File: src/rtl/myla_capture_ctl_pkg.sv
// Shared definitions for the MYLA capture sequencer: register map, state codes,
// STAT/CTRL bit positions.
package myla_capture_ctl_pkg;

   typedef logic [2:0] reg_addr_t;

   localparam reg_addr_t MYLA_CTL_CTRL     = 3'd0;
   localparam reg_addr_t MYLA_CTL_STAT     = 3'd1;
   localparam reg_addr_t MYLA_CTL_MASK     = 3'd2;
   localparam reg_addr_t MYLA_CTL_VALUE    = 3'd3;
   localparam reg_addr_t MYLA_CTL_DIV      = 3'd4;
   localparam reg_addr_t MYLA_CTL_COUNT    = 3'd5;
   localparam reg_addr_t MYLA_CTL_CAPTURED = 3'd6;

   localparam logic [1:0] ST_IDLE    = 2'd0;
   localparam logic [1:0] ST_ARMED   = 2'd1;
   localparam logic [1:0] ST_CAPTURE = 2'd2;
   localparam logic [1:0] ST_DONE    = 2'd3;

   localparam int STAT_ARMED     = 0;
   localparam int STAT_CAPTURING = 1;
   localparam int STAT_DONE      = 2;
   localparam int STAT_OVF       = 3;

   localparam int CTRL_ARM   = 0;
   localparam int CTRL_ABORT = 1;

endpackage

File: src/rtl/myla_capture_ctl_if.sv
// Single-cycle Wishbone register port of the MYLA capture sequencer.
interface myla_capture_ctl_if #(
   parameter int DBITS = 8
);
   logic [2:0]       ADR_I;
   logic             WE_I;
   logic             CYC_I;
   logic             STB_I;
   logic [DBITS-1:0] DAT_I;
   logic             ACK_O;
   logic [DBITS-1:0] DAT_O;

   modport master (
      output ADR_I, WE_I, CYC_I, STB_I, DAT_I,
      input  ACK_O, DAT_O
   );

   modport slave (
      input  ADR_I, WE_I, CYC_I, STB_I, DAT_I,
      output ACK_O, DAT_O
   );
endinterface

File: src/rtl/myla_prescaler.sv
// Sample-tick divider: down-counter reloaded from div on terminal count, giving one
// tick every div+1 cycles; clr forces terminal count so the next cycle ticks.
module myla_prescaler #(
   parameter int CBITS = 8
) (
   input  logic             clk_sys,
   input  logic             rst_b,
   input  logic             clr,
   input  logic [CBITS-1:0] div,
   output logic             tick
);

   logic [CBITS-1:0] cnt;

   assign tick = (cnt == '0);

   always_ff @(posedge clk_sys or negedge rst_b) begin
      if (!rst_b) begin
         cnt <= '0;
      end else if (clr) begin
         cnt <= '0;
      end else if (tick) begin
         cnt <= div;
      end else begin
         cnt <= cnt - CBITS'(1);
      end
   end

endmodule

File: src/rtl/myla_capture_ctl.sv
// MYLA capture sequencer: waits for an armed trigger pattern on sample ticks, then
// gates post-trigger samples into the MYLA queue; configured over Wishbone.
//
// state    | meaning
// IDLE     | quiescent, config registers writable
// ARMED    | waiting for a tick where PROBE_I matches VALUE under MASK
// CAPTURE  | one push per tick until COUNT reached, queue full or abort
// DONE     | capture finished, results readable, config writable
module myla_capture_ctl
   import myla_capture_ctl_pkg::*;
#(
   parameter int DBITS = 8,
   parameter int CBITS = 8
) (
   input  logic              CLK_I,
   input  logic              RES_I,
   myla_capture_ctl_if.slave bus,
   input  logic [DBITS-1:0]  PROBE_I,
   input  logic              QFULL_I,
   output logic [DBITS-1:0]  CHAN_O,
   output logic              GATE_O
);

   logic [1:0]       state;
   logic [DBITS-1:0] mask_r;
   logic [DBITS-1:0] value_r;
   logic [CBITS-1:0] div_r;
   logic [CBITS-1:0] count_r;
   logic [CBITS-1:0] captured_r;
   logic [CBITS-1:0] captured_inc;
   logic             ovf_r;
   logic             tick;
   logic             match;
   logic             bus_wr;
   logic             ctrl_wr;
   logic             cfg_open;
   logic             abort_req;
   logic             arm_req;
   logic [DBITS-1:0] rd_data;

   assign bus_wr    = bus.CYC_I & bus.STB_I & bus.WE_I;
   assign ctrl_wr   = bus_wr & (bus.ADR_I == MYLA_CTL_CTRL);
   assign cfg_open  = (state == ST_IDLE) | (state == ST_DONE);
   assign abort_req = ctrl_wr & bus.DAT_I[CTRL_ABORT];
   assign arm_req   = ctrl_wr & bus.DAT_I[CTRL_ARM] & ~abort_req & cfg_open;

   assign match        = (((PROBE_I ^ value_r) & mask_r) == '0);
   assign captured_inc = (&captured_r) ? captured_r : captured_r + CBITS'(1);

   myla_prescaler #(.CBITS(CBITS)) u_prescaler (
      .clk_sys (CLK_I),
      .rst_b   (RES_I),
      .clr     (arm_req),
      .div     (div_r),
      .tick    (tick)
   );

   always_ff @(posedge CLK_I or negedge RES_I) begin
      if (!RES_I) begin
         mask_r  <= '0;
         value_r <= '0;
         div_r   <= '0;
         count_r <= '0;
      end else if (bus_wr && cfg_open) begin
         case (bus.ADR_I)
            MYLA_CTL_MASK:  mask_r  <= bus.DAT_I;
            MYLA_CTL_VALUE: value_r <= bus.DAT_I;
            MYLA_CTL_DIV:   div_r   <= bus.DAT_I[CBITS-1:0];
            MYLA_CTL_COUNT: count_r <= bus.DAT_I[CBITS-1:0];
            default: ;
         endcase
      end
   end

   // A full queue on a would-be push ends the capture without storing that sample.
   always_ff @(posedge CLK_I or negedge RES_I) begin
      if (!RES_I) begin
         state      <= ST_IDLE;
         CHAN_O     <= '0;
         GATE_O     <= 1'b0;
         captured_r <= '0;
         ovf_r      <= 1'b0;
      end else begin
         GATE_O <= 1'b0;
         if (abort_req) begin
            state <= ST_IDLE;
         end else if (arm_req) begin
            state      <= ST_ARMED;
            captured_r <= '0;
            ovf_r      <= 1'b0;
         end else if (tick) begin
            case (state)
               ST_ARMED: begin
                  if (match) begin
                     if (QFULL_I) begin
                        state <= ST_DONE;
                        ovf_r <= 1'b1;
                     end else begin
                        CHAN_O     <= PROBE_I;
                        GATE_O     <= 1'b1;
                        captured_r <= CBITS'(1);
                        state      <= (count_r == CBITS'(1)) ? ST_DONE : ST_CAPTURE;
                     end
                  end
               end
               ST_CAPTURE: begin
                  if (QFULL_I) begin
                     state <= ST_DONE;
                     ovf_r <= 1'b1;
                  end else begin
                     CHAN_O     <= PROBE_I;
                     GATE_O     <= 1'b1;
                     captured_r <= captured_inc;
                     if ((count_r != '0) && (captured_inc == count_r)) begin
                        state <= ST_DONE;
                     end
                  end
               end
               default: ;
            endcase
         end
      end
   end

   assign bus.ACK_O = bus.CYC_I & bus.STB_I;
   assign bus.DAT_O = rd_data;

   always_comb begin
      rd_data = '0;
      case (bus.ADR_I)
         MYLA_CTL_CTRL:  rd_data[1:0] = state;
         MYLA_CTL_STAT: begin
            rd_data[STAT_ARMED]     = (state == ST_ARMED);
            rd_data[STAT_CAPTURING] = (state == ST_CAPTURE);
            rd_data[STAT_DONE]      = (state == ST_DONE);
            rd_data[STAT_OVF]       = ovf_r;
         end
         MYLA_CTL_MASK:     rd_data = mask_r;
         MYLA_CTL_VALUE:    rd_data = value_r;
         MYLA_CTL_DIV:      rd_data[CBITS-1:0] = div_r;
         MYLA_CTL_COUNT:    rd_data[CBITS-1:0] = count_r;
         MYLA_CTL_CAPTURED: rd_data[CBITS-1:0] = captured_r;
         default: ;
      endcase
   end

endmodule

File: src/flat_wrapper.sv
// flat-port wrapper written by rule: the top's interface ports become plain ports
module myla_capture_ctl_flat import myla_capture_ctl_pkg::*;
#(
   parameter int DBITS = 8,
   parameter int CBITS = 8
)
  (CLK_I, RES_I, PROBE_I, QFULL_I, CHAN_O, GATE_O, bus_ADR_I, bus_WE_I, bus_CYC_I, bus_STB_I, bus_DAT_I, bus_ACK_O, bus_DAT_O);
  myla_capture_ctl_if #(.DBITS(DBITS)) bus_i ();
  input  logic CLK_I;
  input  logic RES_I;
  input  logic [DBITS-1:0] PROBE_I;
  input  logic QFULL_I;
  output logic [DBITS-1:0] CHAN_O;
  output logic GATE_O;
  input wire logic [$bits(bus_i.ADR_I)-1:0] bus_ADR_I;
  input wire logic [$bits(bus_i.WE_I)-1:0] bus_WE_I;
  input wire logic [$bits(bus_i.CYC_I)-1:0] bus_CYC_I;
  input wire logic [$bits(bus_i.STB_I)-1:0] bus_STB_I;
  input wire logic [$bits(bus_i.DAT_I)-1:0] bus_DAT_I;
  output wire logic [$bits(bus_i.ACK_O)-1:0] bus_ACK_O;
  output wire logic [$bits(bus_i.DAT_O)-1:0] bus_DAT_O;
  assign bus_i.ADR_I = bus_ADR_I;
  assign bus_i.WE_I = bus_WE_I;
  assign bus_i.CYC_I = bus_CYC_I;
  assign bus_i.STB_I = bus_STB_I;
  assign bus_i.DAT_I = bus_DAT_I;
  assign bus_ACK_O = bus_i.ACK_O;
  assign bus_DAT_O = bus_i.DAT_O;
  myla_capture_ctl #(.DBITS(DBITS), .CBITS(CBITS)) u_core (.CLK_I(CLK_I), .RES_I(RES_I), .bus(bus_i), .PROBE_I(PROBE_I), .QFULL_I(QFULL_I), .CHAN_O(CHAN_O), .GATE_O(GATE_O));
endmodule
File: config.mk
export PLATFORM = ihp-sg13g2
export DESIGN_NAME = myla_capture_ctl_flat
export DESIGN_NICKNAME = d
export VERILOG_FILES = /design/src/rtl/myla_capture_ctl_pkg.sv /design/src/rtl/myla_capture_ctl_if.sv /design/src/rtl/myla_prescaler.sv /design/src/rtl/myla_capture_ctl.sv /design/src/flat_wrapper.sv
export SDC_FILE = /design/constraint.sdc
export NUM_CORES = 1
export LEC_CHECK = 0
export ABC_AREA = 1
export ABC_CLOCK_PERIOD_IN_PS = 4600
export BUFFER_PORTS_ARGS = -buffer_cell sg13g2_buf_2
export CORE_MARGIN = 20
export CORE_UTILIZATION = 41
export CTS_CLUSTER_SIZE = 4
export DETAILED_ROUTE_END_ITERATION = 6
export SYNTH_ARGS = -nofsm -noshare
export SYNTH_HDL_FRONTEND = slang
export SYNTH_HIERARCHICAL = 1
export SYNTH_SLANG_ARGS = --single-unit
File: constraint.sdc
create_clock -name CLK_I -period 4.6 [get_ports CLK_I]
set_input_delay 0.69 -clock CLK_I [delete_from_list [all_inputs] [get_ports CLK_I]]
set_output_delay 0.69 -clock CLK_I [all_outputs]
set_load 0.05 [all_outputs]
## Word level (Yosys, flattened, before mapping)

Index checks and enable logic that the tools add are counted.

| operators by class | value |
|---|---|
| $add $sub $neg | 2 |
| eq/ne operators | 17 |
| mux-type cells | 35 |
| bitwise operators | 12 |
| reduce and logical (&&, ||, !) cells | 21 |

Operator list:

| cell | number |
|---|---|
| 8-bit two-way mux | 10 |
| 8-bit one-hot mux with 2 select lines | 2 |
| 4-bit one-hot mux with 5 select lines | 1 |
| 8-bit logical NOT | 2 |
| 2-bit two-way mux | 7 |
| 2-bit one-hot mux with 7 select lines | 1 |
| 2-bit one-hot mux with 6 select lines | 1 |
| 1-bit two-way mux | 10 |
| 3-bit equality test, second input constant | 3 |
| 8-bit by 1-bit adder with 8-bit output, second input constant | 1 |
| 8-bit bitwise AND | 1 |
| 8-bit by 1-bit equality test with 1-bit output, second input constant | 1 |
| 8-bit equality test | 1 |
| 2-bit AND reduction | 4 |
| 4-bit AND reduction | 2 |
| 8-bit AND reduction | 1 |
| 8-bit nonzero test | 1 |
| 8-bit by 1-bit subtractor with 8-bit output, second input constant | 1 |
| 8-bit XOR | 1 |
| 1-bit bitwise AND | 7 |
| 3-bit by 2-bit equality test with 1-bit output, second input constant | 2 |
| 3-bit by 2-bit != test with 1-bit output, second input constant | 2 |
| 6-bit AND reduction | 1 |
| 3-bit nonzero test | 2 |
| 17 further kinds | 22 |

| word-level totals | value |
|---|---|
| bits in registers | 60 |
| input port bits | 25 |
| output and inout bits | 18 |
| word-level logic and storage cells | 97 |

## Logic depth before layout (Yosys ltp)

Gate-level depths: netlist of run 1.

| depth | value |
|---|---|
| word-level depth | 10 |
| mapped depth | 14 |
| gate-level depth less buffers | 14 |

## By module

The synthesis of run 1 kept the hierarchy.

By module, submodules not included:

| module | times used | cells each | area an instance (um^2) | seq. area each (um^2) |
|---|---|---|---|---|
| myla_capture_ctl | 1 | 358 | 5,141.3 | 2,547.4 |
| myla_prescaler | 1 | 51 | 743.9 | 391.9 |

## Worst setup path before layout of run 1

OpenSTA, ideal clock, no wires.

| timing | value |
|---|---|
| path kind | input -> output |
| start | input port bus_ADR_I[1] |
| end | output port bus_DAT_O[1] |
| arrival | 1.422 ns |
| required time | 3.910 ns |
| slack | 2.488 ns |
| stages on the path | 4 |
| path buffers | 0 |
| cells stage by stage | inv_1 nor3_1 a22oi_1 nand4_1 |

| on the way | value |
|---|---|
| word-level cells in the longest chain between the ends | 2 |
| elaborated cells on any way between the ends | 8 |
| classes of those cells | eq/ne: 6; mux: 1; reduce/logical: 1 |

RTL lines:

| what | RTL line | source |
|---|---|---|
| start, declared | flat_wrapper.sv:15 | `input wire logic [$bits(bus_i.ADR_I)-1:0] bus_ADR_I;` |
| 3-bit equality test, or another cell as far along | myla_capture_ctl.sv:130 | `case (bus.ADR_I)` |
| 2-bit one-hot mux with 7 select lines * | myla_capture_ctl.sv:130 |  |
| end, declared | flat_wrapper.sv:21 | `output wire logic [$bits(bus_i.DAT_O)-1:0] bus_DAT_O;` |

Mark *: on every way between the ends. The rest lies on a longest branch, timed or not.

## Final worst setup path of run 1

| timing | value |
|---|---|
| start | input port bus_ADR_I[2] |
| end | output port bus_DAT_O[2] |

| on the way | value |
|---|---|
| word-level cells in the longest chain between the ends | 2 |
| elaborated cells on any way between the ends | 7 |
| classes of those cells | eq/ne: 6; mux: 1 |

RTL lines:

| what | RTL line |
|---|---|
| 3-bit equality test, or another cell as far along | myla_capture_ctl.sv:130 |
| 2-bit one-hot mux with 6 select lines * | myla_capture_ctl.sv:130 |

Marked as above.

==> results of run 1 <==
[flip-flops by register name, summed over array words and instances, names as in the netlist]
register / cells
u_core/count_r: 8
u_core/value_r: 8
u_core/GATE_O: 1
u_core/ovf_r: 1
u_core/state: 2
u_core/u_prescaler/cnt: 8
u_core/div_r: 8
u_core/mask_r: 8
u_core/captured_r: 8
u_core/CHAN_O: 8
[cells in the mapped netlist]
master,number,share of area [%]
sg13g2_nand2_1,101,12
sg13g2_dfrbpq_1,60,50
sg13g2_o21ai_1,59,9.1
sg13g2_inv_1,49,4.5
sg13g2_a22oi_1,18,3.3
sg13g2_nand3_1,18,2.8
sg13g2_a21oi_1,16,2.5
sg13g2_nor2_1,12,1.5
sg13g2_nor3_1,11,1.7
sg13g2_nand2_2,10,1.8
sg13g2_nand4_1,8,1.5
sg13g2_nor2_2,6,1.1
sg13g2_nor2b_1,6,0.92
sg13g2_xnor2_1,6,1.5
sg13g2_buf_1,5,0.62
sg13g2_nand2b_1,5,0.77
sg13g2_a21o_1,3,0.65
sg13g2_and2_1,2,0.31
sg13g2_buf_4,2,0.49
sg13g2_inv_2,2,0.25
sg13g2_nor3_2,2,0.55
sg13g2_nor4_1,2,0.37
sg13g2_xor2_1,2,0.49
sg13g2_buf_2,1,0.15
sg13g2_nand3b_1,1,0.22
sg13g2_nor4_2,1,0.37
sg13g2_or2_1,1,0.15
[cells by family (layout without fill, tap and decap cells)]
kind of cell	count (synthesis)	after routing	share of synthesized area (%)
AOI/OAI and AO/OA	96	96	15.53
buffers and inverters	59	140	6.043
and+or+nand+nor	186	186	26.51
DFF	60	60	49.94
xor gates and xnor gates	8	8	1.973
[worst max-delay path: stages]
cell,delay [ns]
sg13g2_buf_2,0.07
sg13g2_inv_1,0.07
sg13g2_nor3_1,0.43
sg13g2_a22oi_1,0.19
sg13g2_nand3_1,0.09
sg13g2_buf_2,0.16
[final timing paths]
path | start | depth (start not counted) | endpoint
max in group asynchronous | RES_I | 4 | u_core/captured_r[3]$_DFFE_PN0P_
worst max-delay path | bus_ADR_I[2] | 6 | bus_DAT_O[2]
worst min register to register | u_core/CHAN_O[1]$_DFFE_PN0P_ | 2 | u_core/CHAN_O[1]$_DFFE_PN0P_
worst min-delay path | u_core/CHAN_O[1]$_DFFE_PN0P_ | 2 | u_core/CHAN_O[1]$_DFFE_PN0P_
worst max register to register | u_core/u_prescaler/cnt[0]$_DFF_PN0_ | 11 | u_core/CHAN_O[3]$_DFFE_PN0P_
min in group asynchronous | RES_I | 1 | u_core/mask_r[6]$_DFFE_PN0P_
[layout make-up]
type	instances	area, sq um	area share (%)
inverters	51	281.2	4.139
clock inverters	4	21.77	0.3204
flip-flops and latches	60	2939	43.26
repair buffers	68	569.7	8.385
multi-input cells	290	2591	38.13
clock buffers	17	391.9	5.768
[routing by layer]
metal,GRT usage (%),up-vias,part of all wire [%]
Metal4,0,0,1.1
Metal1,-,1566,-
Metal5,0,-,0
Metal2,14.57,1341,51
Metal3,11.14,32,48
[metrics by stage]
| step | setup slack [ns] | total power, uW |
|---|---|---|
| 3_5_place_dp | 2.191 | 1427 |
| 4_1_cts | 2.186 | 1846 |
| 2_1_floorplan | 2.488 | 1292 |
| 3_3_place_gp | 2.202 | 1418 |
| 5_1_grt | 2.068 | 1929 |
| 6_report | 2.210 | 1841 |
[power by group]
part | internal [uW] | switching, uW | total [uW]
registers | 917 | 102 | 1020
logic | 154 | 250 | 404
clock network | 264 | 153 | 418
==> run summary, run 1 <==
The run finished, with violations left. The checks that failed: max-fanout violations. The post-cts sizing count came out at 0. The wire length on Metal2 came out at 6.068 mm. Clock skew on the completed layout was measured at 0.002820 ns. Counting the fill cells in the layout gives 804. By startpoint and endpoint, the worst setup path is classified as in -> out. The sum of negative setup slack came out at 0 ns. For the pin with the worst max-slew slack, the measured transition is 0.5415 ns. Derived from the worst setup path, the maximum achievable clock frequency is 418.4 MHz. Before antenna repair, the detailed router went through 4 iterations.

Dividing the detail-routed wire length by the instance count gives 24.44 microns. After layout, the minimum clock period comes to 2.390 ns. The worst setup path is launched from an input port.

Hold is met by 0.2907 ns. Once the floorplan was initialized, standard cells occupied 43.43% of the core. The routed length on Metal4 came out at 128 microns.

The insertion delay of the later-clocked pin in the worst-skew pair came out at 0.33 ns. The routed via count came out at 2939. The number of nets in the synthesized netlist is 434. Buffers placed on the I/O ports in this run total 42.

The average size of a mapped cell is 14.39 sq um. The analysis attributes to cell leakage a power of 0.4576 uW. The die area came out at 25540 sq um.

The number of placed instances, taps included, is 469. The setup slack of the most critical reg-to-reg path came out at 2.73 ns. The library cell used most frequently in the layout, excluding fill and tap cells, is sg13g2_nand2_1.

The post-detailed-placement cell area came out at 6381 sq um. The synthesized area came out at 5886 sq um. The worst path arrival time is 1.70 ns.

The worst IR drop on VDD came out at 3903 uV. Across every metal layer, demand over resource in global routing totals 6.337%. Setup violations remaining at the end of the flow were counted as 0. The total I/O pin count is 43. The number of max-fanout violations in the final report is 1. The Metal3 wire length is 5.781 mm. In the synthesized netlist, the number of instances is 409. Synthesis instantiated 27 different standard cells from the library. The count of antenna diodes in the layout is 0.

TritonCTS built the clock tree. The clock-pin slew on the worst setup and hold paths is 0.03 ns. The ratio of final minimum period to clock period came out at 51.96%. The number of antenna violations at the first check in global routing is 0. The post-detailed-route count of antenna-violating nets came out at 0. The worst endpoint required time is 3.91 ns. The post-detailed-route via-to-cell ratio is 5.998.

The chip width is 159.8 microns. The routed wire length is 11.98 mm. The number of nets in the layout came out at 513. The number of global-route vias before repair is 2882.

Cells fill 50.13% of the core in the end. The core region is 13550 sq um. The number of buffers created by CTS is 17. The last weighted congestion value of the routability-driven placer is 0.5144.

The total number of tap cells came out at 0. For this design the ratio of total power to cell area is 270.9 nW/um^2. The number of warnings issued by yosys is 5. The level count of the clock H-tree came out at 4.

Sequential elements use 49.94% of the synthesized area. The fraction of final layout cells with drive strength greater than 1 is 16.33%. After routing the design area is 6795 sq um. The floorplan row count is 30. The number of remaining DRC errors came out at 0.

The post-synthesis sequential element count is 60. The remaining global-route overflow came out at 0. The type of the most critical hold path is reg -> reg. The worst max-slew margin expressed relative to the limit came out at 78.40%. Buffers added to address setup during post-CTS repair amount to 0. Setup repair after global routing left no endpoint under its margin. The tree is rooted in a sg13g2_buf_4. The biggest fanout along the worst timing path is 8. The first global-routing pass estimated 18.42 mm of wire. STA classifies the critical path endpoint as an output port. For this run, the number of standard cells in the final layout without fillers is 490.

The maximum number of pins on one net before global-route repair is 17. Hold repair after CTS inserted 0 buffers. The layout-stage area growth over the synthesis result is 15.44%.

The total count of hold-check failures in the final report is 0. In this run, the number of DRC markers left after iteration 0 of detailed routing was 138. The number of sinks on the clock net is 60. The half-perimeter wire length after placement is 9.473 mm. The number of max-capacitance violations reported came out at 0. The number of max-slew violations in the final report is 0. In the layout the commonest cells are 101 x sg13g2_nand2_1, 60 x sg13g2_dfrbpq_1, 59 x sg13g2_o21ai_1, 53 x sg13g2_inv_1, 42 x sg13g2_buf_2.

In this run the vertical extent of the chip is 159.8 microns. No sink is reached through more buffers than the 2 on the longest clock path.
Power figures use the tool's default switching activity.
==> run 2, diff against run 1 <==
--- a/config.mk
+++ b/config.mk
@@ -6,7 +6,7 @@
 export NUM_CORES = 1
 export LEC_CHECK = 0
 export ABC_AREA = 1
-export ABC_CLOCK_PERIOD_IN_PS = 4600
+export ABC_CLOCK_PERIOD_IN_PS = 2450
 export BUFFER_PORTS_ARGS = -buffer_cell sg13g2_buf_2
 export CORE_MARGIN = 20
 export CORE_UTILIZATION = 41
==> constraint.sdc (replaced) <==
create_clock -name CLK_I -period 2.45 [get_ports CLK_I]
set_input_delay 0.3675 -clock CLK_I [delete_from_list [all_inputs] [get_ports CLK_I]]
set_output_delay 0.3675 -clock CLK_I [all_outputs]
set_load 0.05 [all_outputs]
==> run summary, run 2 (synthesis gave the netlist of run 1 again) <==
Final hold analysis gives a worst-case slack of 0.2247 ns. At the pin with the least slew margin, the transition time is 0.5033 ns. The setup violation total in the final timing report is 0.

The total count of hold-check failures in the final report came out at 0. The worst max-slew margin expressed relative to the limit came out at 79.93%. Among all stages on the critical path, the largest delay is contributed by sg13g2_dfrbpq_1. Broken down by cell family, the worst path's largest delay share belongs to simple AND/OR/NAND/NOR gates. The min-delay analysis places its worst path in the category in -> reg. The number of global-route vias before repair is 3003. The CTS tree is built.

Using the TritonRoute via totals, the vias-per-cell ratio works out to 6.112. The buffer and inverter count on the worst path came out at 1. By startpoint and endpoint, the worst setup path is classified as reg -> reg. The post-detailed-route count of antenna-violating nets is 0. The clock power share came out at 22.7%.

The average wire length per cell after detail routing is 24.43 microns. The die area came out at 25540 sq um. After the first detailed-routing iteration, the DRC count stood at 172.

The number of max-slew violations in the final report is 0. Once the clock tree was built, the resizer swapped 0 gates to a different size. Of the cells placed in the final design, the portion with a size suffix greater than 1 is 16.29%.

The wire length on Metal2 came out at 5.997 mm. The largest buffer count on any clock path is 2. The internal power summed over all cells came out at 2507 uW. The root buffer cell chosen for the clock tree is sg13g2_buf_4. The level count of the clock H-tree came out at 4. The total power consumption of the routed design came out at 3459 uW.

The portion of total power attributed to sequential cells is 55.2%. The clock-pin slew on the worst setup and hold paths came out at 0.03 ns. The layout-stage area growth over the synthesis result is 15.57%. The number of max-fanout violations in the final report is 1.

Net switching is 27.51% of the power. The flow ran to the end, but the final reports show violations. The first-pass iteration count of the detailed router is 4.

The highest metal layer carrying signal wires in the routed design is Metal5. For this run, design rule violations remaining after detail routing come to 0. The worst path arrival time came out at 2.00 ns. The fmax is 559.1 MHz. The number of setup buffers added after CTS came out at 0.

The global-route usage over all layers came out at 6.525%. The insertion delay of the later-clocked pin in the worst-skew pair came out at 0.33 ns. The library cells used most frequently in the layout, excluding fill and tap cells, are 101 x sg13g2_nand2_1, 60 x sg13g2_dfrbpq_1, 59 x sg13g2_o21ai_1, 53 x sg13g2_inv_1, 42 x sg13g2_buf_2. Summed over all nets, the switching power comes to 951.4 uW. The remaining global-route overflow came out at 0. The area of the core came out at 13550 sq um. The routed length on Metal4 came out at 395 microns. The worst clock skew came out at 0.003750 ns. The detailed router placed 3001 vias in this run. In this run, post-CTS hold repair placed 0 buffers. The die height is 159.8 microns.

Entering global routing, the biggest net connects 17 pins. The critical path goes through nand3_1 > nor3_2 > nand4_1 > buf_1 > nand3_1 > nand2_1 > nor3_1 > nand2_2 > nand2_2 > nand2_2 > nand2_1 > nand2_1. The library cell used most frequently in the layout, excluding fill and tap cells, is sg13g2_nand2_1. The half-perimeter wire length after placement came out at 9.600 mm. The die is 159.8 microns wide. The number of antenna violations at the first check in global routing came out at 0. The count of antenna diodes in the layout came out at 0. The last weighted congestion value of the routability-driven placer is 0.5280. The utilization of the core after routing came out at 50.19%.

The area used by multi-input combinational logic came out at 2591 sq um. The number of sinks on the clock net came out at 60. The worst-case IR drop observed on VDD is 9558 uV. The floorplan row count came out at 30. The sum of negative setup slack is 0 ns. The worst endpoint required time came out at 2.67 ns.

The effective utilization at floorplan is 43.43%. The first global-routing pass estimated 18.81 mm of wire. For this block, the routed nets add up to 12.00 mm of wire. In this run the static leakage power is 0.4513 uW.

The endpoint type of the worst setup path is a flip-flop. Wire segments on Metal3 add up to 5.576 mm in the final route. The final reports fail on max-fanout violations. The number of buffers created by CTS is 17. The flow inserted 0 tap cells. The biggest fanout along the worst timing path came out at 8.

Setup repair after global routing left no endpoint under its margin. The minimum clock period is 1.789 ns. The count of port buffers added during placement came out at 42.

The tool flagged a number of max-cap violations equal to 0. The total power density per cell area came out at 508.5 nW/um^2. The sequential cell area in the final layout is 2939 sq um. 43 I/O pins were placed.

STA classifies the critical path startpoint as a flip-flop. The ratio of final minimum period to clock period came out at 73.01%. In this design, the stage delay of the slowest critical-path cell is 0.27 ns. In the final design database the tool counted 514 nets. The number of fill cells in the layout is 821. Combinational cells account for 22.1% of the total power.
run 2: cell types whose count changed in the layout (fill, tap and decap cells not counted):
| cell | before | now |
|---|---|---|
| sg13g2_buf_1 | 26 | 27 |
run 2: worst paths after layout:
kind,from,end,slack [ns],depth (start not counted)
worst min register to register,u_core/CHAN_O[0]$_DFFE_PN0P_,u_core/CHAN_O[0]$_DFFE_PN0P_,0.29,2
min in group asynchronous,RES_I,u_core/mask_r[2]$_DFFE_PN0P_,0.27,1
worst min-delay path,PROBE_I[2],u_core/CHAN_O[2]$_DFFE_PN0P_,0.22,3
worst max register to register,u_core/captured_r[0]$_DFFE_PN0P_,u_core/state[1]$_DFFE_PN0P_,0.66,12
max in group asynchronous,RES_I,u_core/u_prescaler/cnt[6]$_DFF_PN0_,1.49,4
worst max-delay path,u_core/captured_r[0]$_DFFE_PN0P_,u_core/state[1]$_DFFE_PN0P_,0.66,12
run 2: worst reg2reg max path: stages, from the launching register on:
cell	delay (ns)
sg13g2_dfrbpq_1	0.27
sg13g2_nand3_1	0.20
sg13g2_nor3_2	0.16
sg13g2_nand4_1	0.27
sg13g2_buf_1	0.21
sg13g2_nand3_1	0.07
sg13g2_nand2_1	0.06
sg13g2_nor3_1	0.17
sg13g2_nand2_2	0.10
sg13g2_nand2_2	0.05
sg13g2_nand2_2	0.05
sg13g2_nand2_1	0.04
sg13g2_nand2_1	0.04
run 2: power groups by stage:
| stage | sequential [uW] | clock [uW] | combinational [uW] |
|---|---|---|---|
| final | 1910 | 786 | 763 |
| after global routing | 1940 | 835 | 854 |
| after CTS | 1910 | 792 | 767 |
| after detailed placement | 1920 | 0 | 759 |
| after global placement | 1920 | 0 | 742 |
| after floorplan | 1900 | 0 | 529 |
run 2: final cells by class:
cell class,instances,share of cell area [%]
clock buffer,17,5.762
clock inverter,4,0.3201
inverter,51,4.134
multi-input combinational,290,38.09
sequential,60,43.21
timing repair buffer,69,8.482
run 2: routing by layer:
layer   global-route usage (%)  vias to the layer above
Metal1                       -                     1572
Metal2                   15.34                     1361
Metal5                 0.04106                        -
Metal4                  0.1234                        6
Metal3                   11.08                       62
run 2: per-stage QoR:
step	area [sq um]	cells	worst slack [ns]
after floorplan	5886	409	0.9769
after global placement	6389	470	0.6488
after detailed placement	6389	470	0.6213
after CTS	6802	491	0.6631
after global routing	6802	491	0.4931
final	6802	491	0.6613
==> run 3, diff against run 2 <==
--- a/config.mk
+++ b/config.mk
@@ -5,8 +5,8 @@
 export SDC_FILE = /design/constraint.sdc
 export NUM_CORES = 1
 export LEC_CHECK = 0
-export ABC_AREA = 1
-export ABC_CLOCK_PERIOD_IN_PS = 2450
+export ABC_AREA = 0
+export ABC_CLOCK_PERIOD_IN_PS = 1500
 export BUFFER_PORTS_ARGS = -buffer_cell sg13g2_buf_2
 export CORE_MARGIN = 20
 export CORE_UTILIZATION = 41
==> constraint.sdc (replaced) <==
create_clock -name CLK_I -period 1.5 [get_ports CLK_I]
set_input_delay 0.225 -clock CLK_I [delete_from_list [all_inputs] [get_ports CLK_I]]
set_output_delay 0.225 -clock CLK_I [all_outputs]
set_load 0.05 [all_outputs]
==> run summary, run 3 <==
Synthesis produced a netlist whose cell count is 349. The die is 163.1 microns tall. The worst path arrival time came out at 1.62 ns. For this design the ratio of total power to cell area is 600.4 nW/um^2. In this run the static leakage power is 0.4786 uW. The endpoint identified for the worst register-to-register timing path is u_core/captured_r[1]$_DFFE_PN0P_.

In the layout the commonest cells are 58 x sg13g2_dfrbpq_1, 50 x sg13g2_mux2_1, 49 x sg13g2_buf_2, 45 x sg13g2_buf_1, 26 x sg13g2_inv_1. In this run the count of I/O pins placed on the die edge is 43. The largest buffer count on any clock path is 2. The worst register-to-register path has a depth of 9. The routed wire length is 13.02 mm. The total count of hold-check failures in the final report is 0. The number of stages on the worst hold path came out at 3. The number of antenna violations at the first check in global routing came out at 0. The leading cell type in the layout, fill and taps excluded is sg13g2_dfrbpq_1.

The final reports fail on max-fanout violations. The kind of cell with the highest combined delay along the critical path is compound AO/OA/AOI/OAI gates. Synthesis produced a netlist with a net count of 374. Summed over its instances, the top area cell type makes up 47.29% of the synthesized netlist area. The die covers 26610 sq um. In this run, post-CTS hold repair placed 0 buffers. After synthesis the netlist holds a flip-flop and latch count of 60.

The tightest min-delay check is of the in -> reg type. The fraction of final layout cells with drive strength greater than 1 came out at 19.60%. The post-detailed-route count of antenna-violating nets is 0. The worst clock skew came out at 0.003133 ns. Sorting the synthesized cells by how often they occur yields 60 x sg13g2_dfrbpq_1, 50 x sg13g2_mux2_1, 25 x sg13g2_a21oi_1, 22 x sg13g2_inv_1, 22 x sg13g2_o21ai_1. The initial utilization of the core area, before any placement, comes to 43.17%.

For flop-to-flop paths, the worst setup slack is 0.08 ns. The number of nets in the layout is 477. The most used flip-flop cell after synthesis is sg13g2_dfrbpq_1. The ratio of final minimum period to clock period came out at 94.51%.

The instance count after placement with tap cells included is 431. The flow ran to the end, but the final reports show violations. The total power consumption of the routed design is 4429 uW. Summed over all layers, the global routing overflow is 0. In the post-synthesis netlist, the biggest area contributors are sg13g2_dfrbpq_1 47%, sg13g2_mux2_1 15%, sg13g2_a21oi_1 3.6%, sg13g2_o21ai_1 3.2%, sg13g2_a221oi_1 2.8%.

The number of max-slew violations in the final report came out at 0. The tree built by TritonCTS fans out to 60 sinks. The first-pass iteration count of the detailed router came out at 4.

The synthesized area came out at 6216 sq um. Tap insertion was completed with 0 tapcells. The routed via count is 2960. For this run, the number of Yosys warnings is 5. The proportion of synthesized chip area in sequential cells came out at 47.29%. The clock-pin slew on the worst setup and hold paths is 0.03 ns. The most numerous cell type found on the critical path is sg13g2_a21oi_1.

For the worst setup path, the data required time is 1.70 ns. The design area came out at 7377 sq um. The average wire length per cell after detail routing came out at 28.67 microns. The biggest fanout along the worst timing path came out at 7. The area of the core came out at 14400 sq um.

The layout-stage area growth over the synthesis result came out at 18.68%. The tree is rooted in a sg13g2_buf_4. The path with the worst hold slack has its endpoint at u_core/count_r[7]$_DFFE_PN0P_.

The worst hold margin is 0.09230 ns. TritonCTS created 17 clock buffers. Dividing the synthesized area by the synthesized cell count gives 17.81 sq um. The biggest cell delay along the critical path came out at 0.21 ns. The global-route usage over all layers came out at 6.758%. The CTS tree is built. Dividing the detail-routed via count by the number of cells gives 6.520. The setup violation total in the final timing report is 0. Setup repair after global routing could not meet its margin everywhere. The sum of negative setup slack is 0 ns. After detailed routing, the number of remaining DRC violations is 0.

The signal on the critical path passes through xor2_1 > a22oi_1 > and4_1 > nand3_1 > a221oi_1 > buf_2 > buf_8 > a21oi_1 > a21oi_1. The most common cell in the synthesized netlist is sg13g2_dfrbpq_1. Based on the critical path, the design can be clocked at up to 705.4 MHz. The count of antenna diodes in the layout is 0.

The number of max-capacitance violations reported came out at 0. In this run the number of H-tree levels came out at 4. The insertion delay of the later-clocked pin in the worst-skew pair came out at 0.33 ns. The floorplan row count came out at 31. The last weighted congestion value of the routability-driven placer is 0.5078.

The cell with the largest stage delay on the worst path is sg13g2_dfrbpq_1. After legalization and detailed placement, the total HPWL measured 10.26 mm. The number of global-route vias before repair is 3077. The number of max-fanout violations in the final report came out at 1.

The number of buffers and inverters on the critical path is 2. The startpoint-to-endpoint class of the critical path is reg -> reg. The wire length of the first global-routing pass came out at 19.86 mm. The worst setup path is launched from a flip-flop. Summed over all instances, the cell type with the most area after synthesis is sg13g2_dfrbpq_1. The startpoint identified for the worst hold timing path is bus_DAT_I[7]. The first routing iteration left 181 violations. The floorplan step set the die width to 163.1 microns. In this run the critical register-to-register path is launched from u_core/value_r[5]$_DFFE_PN0P_. Summing all placed instances gives a cell area of 6918 sq um.

Synthesis instantiated 37 different standard cells from the library. The endpoint type of the worst setup path is a flip-flop. For the pin with the worst max-slew slack, the measured transition is 0.2916 ns. The minimum clock period came out at 1.418 ns. Across the VDD grid, the largest voltage drop is 7833 uV.

The worst max-slew margin expressed relative to the limit is 88.37%. The count of non-filler cells in the finished layout is 454. Buffers placed on the I/O ports in this run total 42. The maximum number of pins on one net before global-route repair is 17.
==> run 3: area by class of cell <==
type / instances / area (sq um)
Fill cell: 835 / 7022
Multi-Input combinational cell: 249 / 2987
Sequential cell: 60 / 2943
Timing Repair Buffer: 102 / 914.5
Clock buffer: 17 / 391.9
Inverter: 22 / 119.8
Clock inverter: 4 / 21.77
==> run 3: power breakdown <==
group / internal (uW) / switching [uW]
logic: 281 / 324
registers: 2420 / 135
clock network: 810 / 454
total: 3520 / 913
==> run 3: cell families (layout without fill, tap and decap cells) <==
family	count (synthesis)	after routing	share of synthesized area (%)
xor+xnor	15	15	3.503
simple gates	105	105	16.00
mux	51	51	15.21
compound gates	78	78	13.16
buf+inv	40	145	4.846
flops	60	60	47.29
==> run 3: worst min-delay path: stages <==
cell and delay (ns):
sg13g2_buf_2 0.08, sg13g2_nand2_1 0.04, sg13g2_o21ai_1 0.04
==> run 3: metrics by stage <==
stage	setup slack, ns	util [%]
6_report	0.08229	51.23
5_1_grt	-0.02331	51.23
4_1_cts	0.01954	50.92
3_5_place_dp	-0.01089	48.05
3_3_place_gp	0.04302	48.05
2_1_floorplan	0.08476	-
==> run 3: worst max-delay path by stage <==
| stage | startpoint | to | slack (ns) | cells past startpoint |
|---|---|---|---|---|
| floorplan | bus_ADR_I[1] | bus_DAT_O[1] | 0.08 | 5 |
| global placement | PROBE_I[7] | u_core/captured_r[7]$_DFFE_PN0P_ | 0.04 | 10 |
| detailed placement | PROBE_I[7] | u_core/captured_r[7]$_DFFE_PN0P_ | -0.01 | 10 |
| CTS | u_core/state[0]$_DFFE_PN0P_ | bus_DAT_O[1] | 0.02 | 6 |
| global route | u_core/state[0]$_DFFE_PN0P_ | bus_DAT_O[1] | -0.02 | 6 |
| finish | u_core/value_r[5]$_DFFE_PN0P_ | u_core/captured_r[1]$_DFFE_PN0P_ | 0.08 | 9 |
==> run 3: what timing repair did <==
action / in CTS / in global routing
setup endpoints to repair: 0 / 15
setup buffers: 0 / 2
gates resized for setup: 0 / 8
==> run 3: routing by layer <==
layer / routed length (microns) / part of all wire, % / vias to the layer above / GRT usage (%)
Metal1: - / - / 1507 / -
Metal3: 6274 / 48 / 60 / 11.89
Metal5: 0 / 0 / - / 0
Metal2: 6393 / 49 / 1393 / 15.52
Metal4: 349 / 2.7 / 0 / 0
